`src/rtl/motors_pkg.sv`:
```
// Shared types and constants for the stepper motors controller.
// Holds the move FSM state encoding and default parameter values.
package motors_pkg;

   typedef enum logic [1:0] {
      IDLE,
      SETUP,
      RUN,
      DONE
   } state_t;

   localparam int DEF_X_BITS = 16;
   localparam int DEF_Y_BITS = 16;
   localparam int DEF_HIGH   = 2;
   localparam int DEF_PERIOD = 8;

   localparam int CNT_W = $clog2(DEF_PERIOD);

   // Period counter width for a given period, never below one bit.
   function automatic int cnt_w(input int p);
      return (p <= 2) ? 1 : $clog2(p);
   endfunction

endpackage

```
`src/rtl/step_axis.sv`:
```
// One stepper axis: remaining-pulse counter and step output.
// The step is timed by the period count shared from the top.
module step_axis
   import motors_pkg::*;
#(
   parameter int BITS = 16,
   parameter int CW   = 3,
   parameter int HIGH = 2
) (
   input  logic            clk,
   input  logic            reset,
   input  logic            clk_en,
   input  logic            load,
   input  logic            run,
   input  logic [CW-1:0]   cnt,
   input  logic [BITS-1:0] num,
   output logic            step,
   output logic            busy
);

   logic [BITS-1:0] rem;
   logic            pulsing;

   assign busy = (rem != '0);

   // Load on accept; consume one pulse at the start of each period.
   always_ff @(posedge clk or negedge reset) begin
      if (!reset) begin
         rem     <= '0;
         pulsing <= 1'b0;
      end else if (clk_en) begin
         if (load) begin
            rem     <= num;
            pulsing <= 1'b0;
         end else if (run && cnt == '0) begin
            pulsing <= busy;
            if (busy) rem <= rem - 1'b1;
         end
      end
   end

   // High from count 0 while the pulse started this period lasts.
   always_comb begin
      step = 1'b0;
      if (run) begin
         if (cnt == '0) step = busy;
         else           step = pulsing && (cnt < CW'(HIGH));
      end
   end

endmodule

```
`src/rtl/stepper_motors_ctrl.sv`:
```
// Two-axis stepper move controller with a trigger/rdy/done handshake.
// Both axes step concurrently off one shared period counter.
module stepper_motors_ctrl
   import motors_pkg::*;
#(
   parameter int PULSE_NUM_X_BITS   = DEF_X_BITS,
   parameter int PULSE_NUM_Y_BITS   = DEF_Y_BITS,
   parameter int PULSE_HIGH_TICKS   = DEF_HIGH,
   parameter int PULSE_PERIOD_TICKS = DEF_PERIOD
) (
   input  logic                        clk,
   input  logic                        reset,
   input  logic                        clk_en,
   input  logic                        trigger,
   input  logic [PULSE_NUM_X_BITS-1:0] pulse_num_x,
   input  logic [PULSE_NUM_Y_BITS-1:0] pulse_num_y,
   input  logic                        dir_x_in,
   input  logic                        dir_y_in,
   output logic                        rdy,
   output logic                        done,
   output logic                        step_x,
   output logic                        step_y,
   output logic                        dir_x,
   output logic                        dir_y
);

   localparam int CW = cnt_w(PULSE_PERIOD_TICKS);
   localparam logic [CW-1:0] LAST = CW'(PULSE_PERIOD_TICKS - 1);

   state_t        state;
   state_t        nstate;
   logic [CW-1:0] cnt;
   logic          accept;
   logic          run;
   logic          busy_x;
   logic          busy_y;

   assign accept = (state == IDLE) && trigger;
   assign run    = (state == RUN);
   assign rdy    = (state == IDLE);
   assign done   = (state == DONE);

   // State register.
   always_ff @(posedge clk or negedge reset) begin
      if (!reset)      state <= IDLE;
      else if (clk_en) state <= nstate;
   end

   // Next-state logic for the move sequence.
   always_comb begin
      nstate = state;
      unique case (state)
         IDLE:  if (trigger) nstate = SETUP;
         SETUP: nstate = (busy_x || busy_y) ? RUN : DONE;
         RUN:   if (cnt == LAST && !busy_x && !busy_y)
                   nstate = DONE;
         DONE:  nstate = IDLE;
      endcase
   end

   // Shared period counter, parked at zero outside RUN.
   always_ff @(posedge clk or negedge reset) begin
      if (!reset) begin
         cnt <= '0;
      end else if (clk_en) begin
         unique case (1'b1)
            !run:         cnt <= '0;
            cnt == LAST:  cnt <= '0;
            default:      cnt <= cnt + 1'b1;
         endcase
      end
   end

   // Directions latched once per accepted move.
   always_ff @(posedge clk or negedge reset) begin
      if (!reset) begin
         dir_x <= 1'b0;
         dir_y <= 1'b0;
      end else if (clk_en && accept) begin
         dir_x <= dir_x_in;
         dir_y <= dir_y_in;
      end
   end

   step_axis #(
      .BITS (PULSE_NUM_X_BITS),
      .CW   (CW),
      .HIGH (PULSE_HIGH_TICKS)
   ) u_axis_x (
      .clk    (clk),
      .reset  (reset),
      .clk_en (clk_en),
      .load   (accept),
      .run    (run),
      .cnt    (cnt),
      .num    (pulse_num_x),
      .step   (step_x),
      .busy   (busy_x)
   );

   step_axis #(
      .BITS (PULSE_NUM_Y_BITS),
      .CW   (CW),
      .HIGH (PULSE_HIGH_TICKS)
   ) u_axis_y (
      .clk    (clk),
      .reset  (reset),
      .clk_en (clk_en),
      .load   (accept),
      .run    (run),
      .cnt    (cnt),
      .num    (pulse_num_y),
      .step   (step_y),
      .busy   (busy_y)
   );

endmodule

```
`config.mk`:
```
export PLATFORM = asap7
export DESIGN_NAME = stepper_motors_ctrl
export DESIGN_NICKNAME = d
export VERILOG_FILES = /design/src/rtl/motors_pkg.sv /design/src/rtl/step_axis.sv /design/src/rtl/stepper_motors_ctrl.sv
export SDC_FILE = /design/constraint.sdc
export NUM_CORES = 1
export LEC_CHECK = 0
export ABC_AREA = 1
export BUFFER_PORTS_ARGS = -buffer_cell BUFx2_ASAP7_75t_R
export CAP_MARGIN = 20
export CORE_MARGIN = 1
export CORE_UTILIZATION = 45
export CORNER = BC
export CTS_BUF_LIST = BUFx8_ASAP7_75t_R BUFx16f_ASAP7_75t_R
export CTS_CLUSTER_SIZE = 20
export DETAILED_ROUTE_END_ITERATION = 16
export GPL_TIMING_DRIVEN = 0
export PLACE_DENSITY = 0.66
export SETUP_SLACK_MARGIN = 2.0
export SLEW_MARGIN = 10
export SYNTH_ARGS = -nofsm -noshare
export SYNTH_HDL_FRONTEND = slang
export SYNTH_SLANG_ARGS = --single-unit
```
`constraint.sdc`:
```
# times in ps, capacitances in fF
create_clock -name clk -period 297 [get_ports clk]
set_clock_uncertainty 15 [all_clocks]
set_input_delay 14.85 -clock clk [delete_from_list [all_inputs] [get_ports clk]]
set_output_delay 14.85 -clock clk [all_outputs]
set_load 1 [all_outputs]
```
==> metrics.json, run 1 <==
{
  "clock-root-buffer": {"value": "BUFx8_ASAP7_75t_R"},
  "power_switching_share": {"value": 42.43, "unit": "%"},
  "yosys_register_bits": {"value": 41},
  "grt_setup_unrepaired": {"value": "false"},
  "grt_start_max_net_pins": {"value": 42},
  "power.density_cell_area": {"value": 17720, "unit": "nW/um2"},
  "detailed_place_hpwl": {"value": 700.1, "unit": "um"},
  "comb_power_share": {"value": 49.0, "unit": "%"},
  "worst_skew_pair.late_latency": {"value": 38, "unit": "ps"},
  "cp_max_fo": {"value": 10},
  "die-area": {"value": 152.4, "unit": "um2"},
  "drt.antenna.violating_nets": {"value": 0},
  "cap_viol_max_count": {"value": 0},
  "critical_path_arrival": {"value": 279, "unit": "ps"},
  "remaining_drc_errors": {"value": 0},
  "die_height": {"value": 12.34, "unit": "um"},
  "dr.first_iter.drc_count": {"value": 57},
  "drive_above_1_share": {"value": 30.19, "unit": "%"},
  "ys.flop_type": {"value": "DFFASRHQNx1_ASAP7_75t_R"},
  "grt_util_all_layers": {"value": 7.908, "unit": "%"},
  "tritoncts.num_buffers": {"value": 5},
  "total_switching_power": {"value": 447.9, "unit": "uW"},
  "h-tree-depth": {"value": 2},
  "slew_headroom": {"value": 56.42, "unit": "%"},
  "antenna-diode-count": {"value": 0},
  "critical_path.startpoint_type": {"value": "flop"},
  "power_report.internal_total": {"value": 607.7, "unit": "uW"},
  "initial_utilization": {"value": 45.51, "unit": "%"},
  "vdd_ir_drop_max": {"value": 5039, "unit": "uV"},
  "floorplan.core_area": {"value": 105.8, "unit": "um2"},
  "floorplan.rows": {"value": 38},
  "proportion_of_netlist_area_held_by_the_largest_area_contributor": {"value": 32.27, "unit": "%"},
  "clock.fmax": {"value": 3.710, "unit": "GHz"},
  "layout-area-overhead-vs-synth": {"value": 23.67, "unit": "%"},
  "tritoncts": {"value": "done"},
  "viasPerCell": {"value": 6.059},
  "seqPwrFrac": {"value": 35.0, "unit": "%"},
  "clock_path_buffers": {"value": 2},
  "fin_ws": {"value": 27.44, "unit": "ps"},
  "post-route-util": {"value": 56.28, "unit": "%"},
  "synth-seq-area-share": {"value": 32.27, "unit": "%"},
  "design_power_total": {"value": 1.056, "unit": "mW"},
  "number_of_global_route_vias_before_repair": {"value": 3545},
  "post_cts_resize_count": {"value": 0},
  "hold_path.class": {"value": "in2reg"},
  "average_wire_per_standard_cell": {"value": 1.589, "unit": "um"},
  "final.min_clock_period": {"value": 269.6, "unit": "ps"},
  "slew_at_the_pin_closest_to_its_max_slew_limit": {"value": 139.5, "unit": "ps"},
  "dp_worst_setup_slack": {"value": 31.92, "unit": "ps"},
  "status": {"value": "finished clean"},
  "crit_required": {"value": 307, "unit": "ps"},
  "hold_viol": {"value": 0},
  "gp_routability_congestion": {"value": 0.5445},
  "synth_cell_types": {"value": 27},
  "io_buffer_count": {"value": 42},
  "ctsHoldBuffers": {"value": 43},
  "final-max-slew-violation-count": {"value": 0},
  "wirelength": {"value": 947, "unit": "um"},
  "cts_setup_buffers": {"value": 0},
  "chipWidth": {"value": 12.34, "unit": "um"},
  "clock_share_of_power": {"value": 16.0, "unit": "%"},
  "vias": {"value": 3611},
  "synth.most_common_cell": {"value": "NAND2x1_ASAP7_75t_R"},
  "mappedNetlistArea": {"value": 48.16, "unit": "um2"},
  "category_of_the_critical_setup_timing_path": {"value": "reg2reg"},
  "period_share": {"value": 90.76, "unit": "%"},
  "synthDominantAreaCellType": {"value": "DFFASRHQNx1_ASAP7_75t_R"},
  "worstSetupEndpointType": {"value": "flop"},
  "setup_failing_eps_final": {"value": 0},
  "synth_cells": {"value": 386},
  "first_pass_grt_wire_length": {"value": 1.573, "unit": "mm"},
  "synthTopCellsByCount": {"value": "63 x NAND2x1_ASAP7_75t_R, 54 x NOR2x1_ASAP7_75t_R, 45 x OAI21x1_ASAP7_75t_R"},
  "drt_first_pass_iters": {"value": 4},
  "cts_sinks": {"value": 41},
  "clkSlewWorstSetupHoldPaths": {"value": 14, "unit": "ps"},
  "floorplan.io_pins": {"value": 44},
  "mapped_avg_cell_area": {"value": 0.1248, "unit": "um2"},
  "synthArstFlopShare": {"value": 100.0, "unit": "%"},
  "final_nets": {"value": 557},
  "power_leakage": {"value": 32.92, "unit": "nW"},
  "ys_warn_count": {"value": 1},
  "setup-tns-final": {"value": 0, "unit": "ps"},
  "grt_overflow": {"value": 0},
  "top_cells_by_area_synth": {"value": "DFFASRHQNx1_ASAP7_75t_R 32%, NAND2x1_ASAP7_75t_R 11%, OAI21x1_ASAP7_75t_R 11%, NOR2x1_ASAP7_75t_R 9.8%, AOI21x1_ASAP7_75t_R 7.0%"}
}
==> power groups by stage <==
stage               Combinational [mW]  Clock [mW]  Sequential [mW]
global placement                 0.500           0            0.373
floorplan                        0.457           0            0.365
detailed placement               0.506           0            0.374
CTS                              0.519       0.172            0.370
finish                           0.518       0.168            0.369
global route                     0.543       0.178            0.376
==> routing by layer <==
layer  vias up  global-route usage, %  share of wire (%)  routed length [um]
M7           -                      0                  0                   0
M6           0                      0                  0                   0
M5           0                  1.752                2.5                  24
M4          26                  1.878                5.9                  56
M3         125                  17.25                 51                 484
M2        1988                  17.39                 40                 382
M1        1472                      -                  -                   -
==> per-stage QoR <==
step                instance area (um2)  hold WS (ps)  instances
floorplan                         49.91        -17.05        426
global placement                  55.19         15.22        544
detailed placement                55.19         15.44        544
CTS                               59.49        0.4135        595
global route                      59.56        0.2913        596
finish                            59.56        0.4605        596
==> placed cells by master, fill, tap and decap left out, types with 18 or more instances in the layout <==
cell | netlist | routed
NOR2x1_ASAP7_75t_R | 54 | 54
OAI21x1_ASAP7_75t_R | 45 | 45
TIEHIx1_ASAP7_75t_R | 1 | 41
INVx1_ASAP7_75t_R | 41 | 42
DFFASRHQNx1_ASAP7_75t_R | 41 | 41
AND2x2_ASAP7_75t_R | 18 | 18
NAND2x1_ASAP7_75t_R | 63 | 63
AO21x1_ASAP7_75t_R | 20 | 20
BUFx2_ASAP7_75t_R | 8 | 94
AOI21x1_ASAP7_75t_R | 29 | 29
==> final timing paths <==
path	start	to	slack, ps	cells past startpoint
setup / recovery	u_axis_y.rem[0]	u_axis_y.rem[5]	27	8
hold / removal	pulse_num_y[2]	u_axis_y.rem[2]	0.5	5
setup reg to reg	u_axis_y.rem[0]	u_axis_y.rem[5]	27	8
hold reg to reg	u_axis_x.rem[13]	u_axis_x.rem[13]	29	1
max in group asynchronous	reset	u_axis_x.rem[10]	240	2
min in group asynchronous	reset	u_axis_y.rem[13]	1	2
==> worst max-delay path, stage by stage (launching register included) <==
cell and delay [ps]:
DFFASRHQNx1_ASAP7_75t_R 58, NAND2x2_ASAP7_75t_R 22, NOR2x2_ASAP7_75t_R 19, NAND2x1_ASAP7_75t_R 23, NOR2x1_ASAP7_75t_R 27, AOI21x1_ASAP7_75t_R 29, BUFx3_ASAP7_75t_R 31, NOR2x1_ASAP7_75t_R 14
AOI21x1_ASAP7_75t_R 10
==> flip-flops by register name, summed over array words and instances (netlist names) <==
| name | cells |
|---|---|
| u_axis_x.rem | 16 |
| u_axis_y.rem | 16 |
| cnt | 3 |
| state | 2 |
| dir_x | 1 |
| dir_y | 1 |
| u_axis_x.pulsing | 1 |
| u_axis_y.pulsing | 1 |
==> kinds of logic (layout without fill, tap and decap cells) <==
logic type | after synthesis | count (layout) | share of synthesized area [%]
compound gates | 109 | 109 | 24.83
xor+xnor | 6 | 6 | 1.998
buf+inv | 56 | 150 | 6.328
flops | 41 | 41 | 32.27
other cells | 1 | 41 | 0.09083
simple gates | 173 | 173 | 34.48
==> area by class of cell <==
type                       count  area, um2
tie                           41      1.793
timing repair buffer          86      6.269
tap                           76      2.216
buffer                        13      1.108
sequential                    41      15.54
clock inverter                 2     0.1166
fill                         648      46.26
clock buffer                   6      1.050
inverter                      43      1.939
multi-input combinational    288      29.52
(Power assumes the default switching activity.)
==> run 2, diff against run 1 <==
Settings changed: CORE_MARGIN 1 to 1.5.
Clock period 297 ps to 280 ps, I/O delays scaled along.
==> run 2 against run 1 <==
  * The run now ends with negative hold slack unresolved
  * Sequential power rose by 6.2%
  * Via count up 4.0%
  * Global-route usage fell by 0.93 points
  * Die area increased by 17%
  * Register-to-register slack worse by 16 ps
  * Hold slack worse by 1.0 ps
  * Critical path depth did not move
==> metrics.json, run 2 (same netlist as run 1, synthesis figures left out) <==
{
  "status": {"value": "finished with violations"},
  "failed_checks": {"value": "negative hold slack"},
  "io_buffer_count": {"value": 42},
  "gp_routability_congestion": {"value": 0.5259},
  "detailed_place_hpwl": {"value": 727, "unit": "um"},
  "grt_overflow": {"value": 0},
  "crit_required": {"value": 290, "unit": "ps"},
  "setup_failing_eps_final": {"value": 0},
  "place_area": {"value": 55.13, "unit": "um2"},
  "grt_setup_unrepaired": {"value": "false"},
  "category_of_the_critical_setup_timing_path": {"value": "reg2reg"},
  "chipWidth": {"value": 13.34, "unit": "um"},
  "tritoncts": {"value": "done"},
  "design_power_total": {"value": 1.142, "unit": "mW"},
  "vdd_ir_drop_max": {"value": 5229, "unit": "uV"},
  "biggestRegsByFlops": {"value": "u_axis_x.rem (16), u_axis_y.rem (16), cnt (3)"},
  "grt_util_all_layers": {"value": 6.973, "unit": "%"},
  "viasPerCell": {"value": 6.229},
  "remaining_drc_errors": {"value": 0},
  "worst_path_cell_chain": {"value": "NAND2x2, NOR2x2, NAND2x1, NOR2x1, AOI21x1, BUFx3, NOR2x1, AOI21x1"},
  "tritoncts.num_buffers": {"value": 5},
  "final_nets": {"value": 566},
  "final_common_cell": {"value": "BUFx2_ASAP7_75t_R"},
  "grt_start_max_net_pins": {"value": 42},
  "critical_path_arrival": {"value": 278, "unit": "ps"},
  "crit_path_max_incr_delay": {"value": 56, "unit": "ps"},
  "post-route-util": {"value": 58.51, "unit": "%"},
  "initial_utilization": {"value": 46.74, "unit": "%"},
  "number_of_global_route_vias_before_repair": {"value": 3566},
  "drt_first_pass_iters": {"value": 4},
  "clkSlewWorstSetupHoldPaths": {"value": 14, "unit": "ps"},
  "drive_above_1_share": {"value": 31.57, "unit": "%"},
  "floorplan.core_area": {"value": 103.0, "unit": "um2"},
  "floorplan.rows": {"value": 37},
  "antenna-diode-count": {"value": 0},
  "dr.first_iter.drc_count": {"value": 68},
  "period_share": {"value": 95.99, "unit": "%"},
  "hold_viol": {"value": 2},
  "layout-area-overhead-vs-synth": {"value": 25.19, "unit": "%"},
  "h-tree-depth": {"value": 2},
  "slew_at_the_pin_closest_to_its_max_slew_limit": {"value": 142.6, "unit": "ps"},
  "floorplan.io_pins": {"value": 44},
  "average_wire_per_standard_cell": {"value": 1.640, "unit": "um"},
  "power_leakage": {"value": 33.46, "unit": "nW"},
  "clock.fmax": {"value": 3.721, "unit": "GHz"},
  "setup-tns-final": {"value": 0, "unit": "ps"},
  "worst_skew_pair.late_latency": {"value": 38, "unit": "ps"},
  "clock_path_buffers": {"value": 2},
  "critical_path.startpoint_type": {"value": "flop"},
  "slowest_stage": {"value": "DFFASRHQNx1_ASAP7_75t_R"},
  "first_pass_grt_wire_length": {"value": 1.649, "unit": "mm"},
  "wirelength": {"value": 989, "unit": "um"},
  "drt.antenna.violating_nets": {"value": 0},
  "mostFrequentLayoutCells": {"value": "102 x BUFx2_ASAP7_75t_R, 63 x NAND2x1_ASAP7_75t_R, 54 x NOR2x1_ASAP7_75t_R"},
  "fin_hold_ws": {"value": -0.5402, "unit": "ps"},
  "final.min_clock_period": {"value": 268.8, "unit": "ps"},
  "die_height": {"value": 13.34, "unit": "um"},
  "cap_viol_max_count": {"value": 0},
  "cp_max_fo": {"value": 10},
  "vias": {"value": 3756},
  "cts_sinks": {"value": 41},
  "slew_headroom": {"value": 55.43, "unit": "%"},
  "post_cts_resize_count": {"value": 0},
  "final-max-slew-violation-count": {"value": 0},
  "worstSetupEndpointType": {"value": "flop"},
  "die-area": {"value": 178.1, "unit": "um2"},
  "stdcell_area": {"value": 60.29, "unit": "um2"},
  "hold_path.class": {"value": "in2async"},
  "power.density_cell_area": {"value": 18940, "unit": "nW/um2"},
  "clock-root-buffer": {"value": "BUFx8_ASAP7_75t_R"}
}
[run 2: final timing paths]
path                                        from                to  slack (ps)  depth (start not counted)
worst max-delay path             u_axis_y.rem[0]   u_axis_y.rem[8]          11                          8
worst min register to register  u_axis_x.rem[13]  u_axis_x.rem[13]          29                          1
max in group asynchronous                  reset   u_axis_y.rem[3]         221                          2
min in group clk                 pulse_num_y[14]  u_axis_y.rem[14]         0.4                          4
worst max register to register   u_axis_y.rem[0]   u_axis_y.rem[8]          11                          8
worst min-delay path                       reset            cnt[1]        -0.5                          2
[run 2: final cells by class]
class | instances | area [um2]
well taps | 74 | 2.158
clock buffers | 7 | 1.225
flip-flops and latches | 41 | 15.54
repair buffers | 95 | 6.940
clock inverters | 1 | 0.05832
multi-input cells | 288 | 29.52
tie cells | 41 | 1.793
plain buffers | 13 | 1.108
inverters | 43 | 1.939
fillers | 600 | 42.75
[run 2: through the flow]
step,setup WS [ps],cells
floorplan,40.97,426
global placement,16.94,542
detailed placement,13.15,542
CTS,11.38,602
global route,4.651,603
finish,11.23,603
[run 2: repair_timing]
item | in CTS | in global routing
hold buffers | 52 | 0
hold endpoints to repair | 75 | 0
setup buffers | 0 | 1
setup endpoints to repair | 0 | 3
[run 2: per-layer routing]
layer	vias to the layer above	global-route usage, %	routed length (um)
M2	2081	16.24	419
M6	0	0	0
M4	28	1.752	62
M5	0	1.960	29
M3	157	13.95	478
M1	1490	-	-
M7	-	0	0
[run 2: where the power goes]
part | switching (mW) | internal [mW] | leakage [nW]
combinational | 0.296 | 0.260 | 27.7
sequential | 0.102 | 0.290 | 4.64
clock | 0.0794 | 0.114 | 1.10
[run 2: critical path: cells and delay by family (launching register included)]
| family | cells | cell delay [ps] |
|---|---|---|
| and+or+nand+nor | 5 | 106 |
| DFF | 1 | 56 |
| AOI/OAI and AO/OA | 2 | 40 |
| buffers and inverters | 1 | 31 |
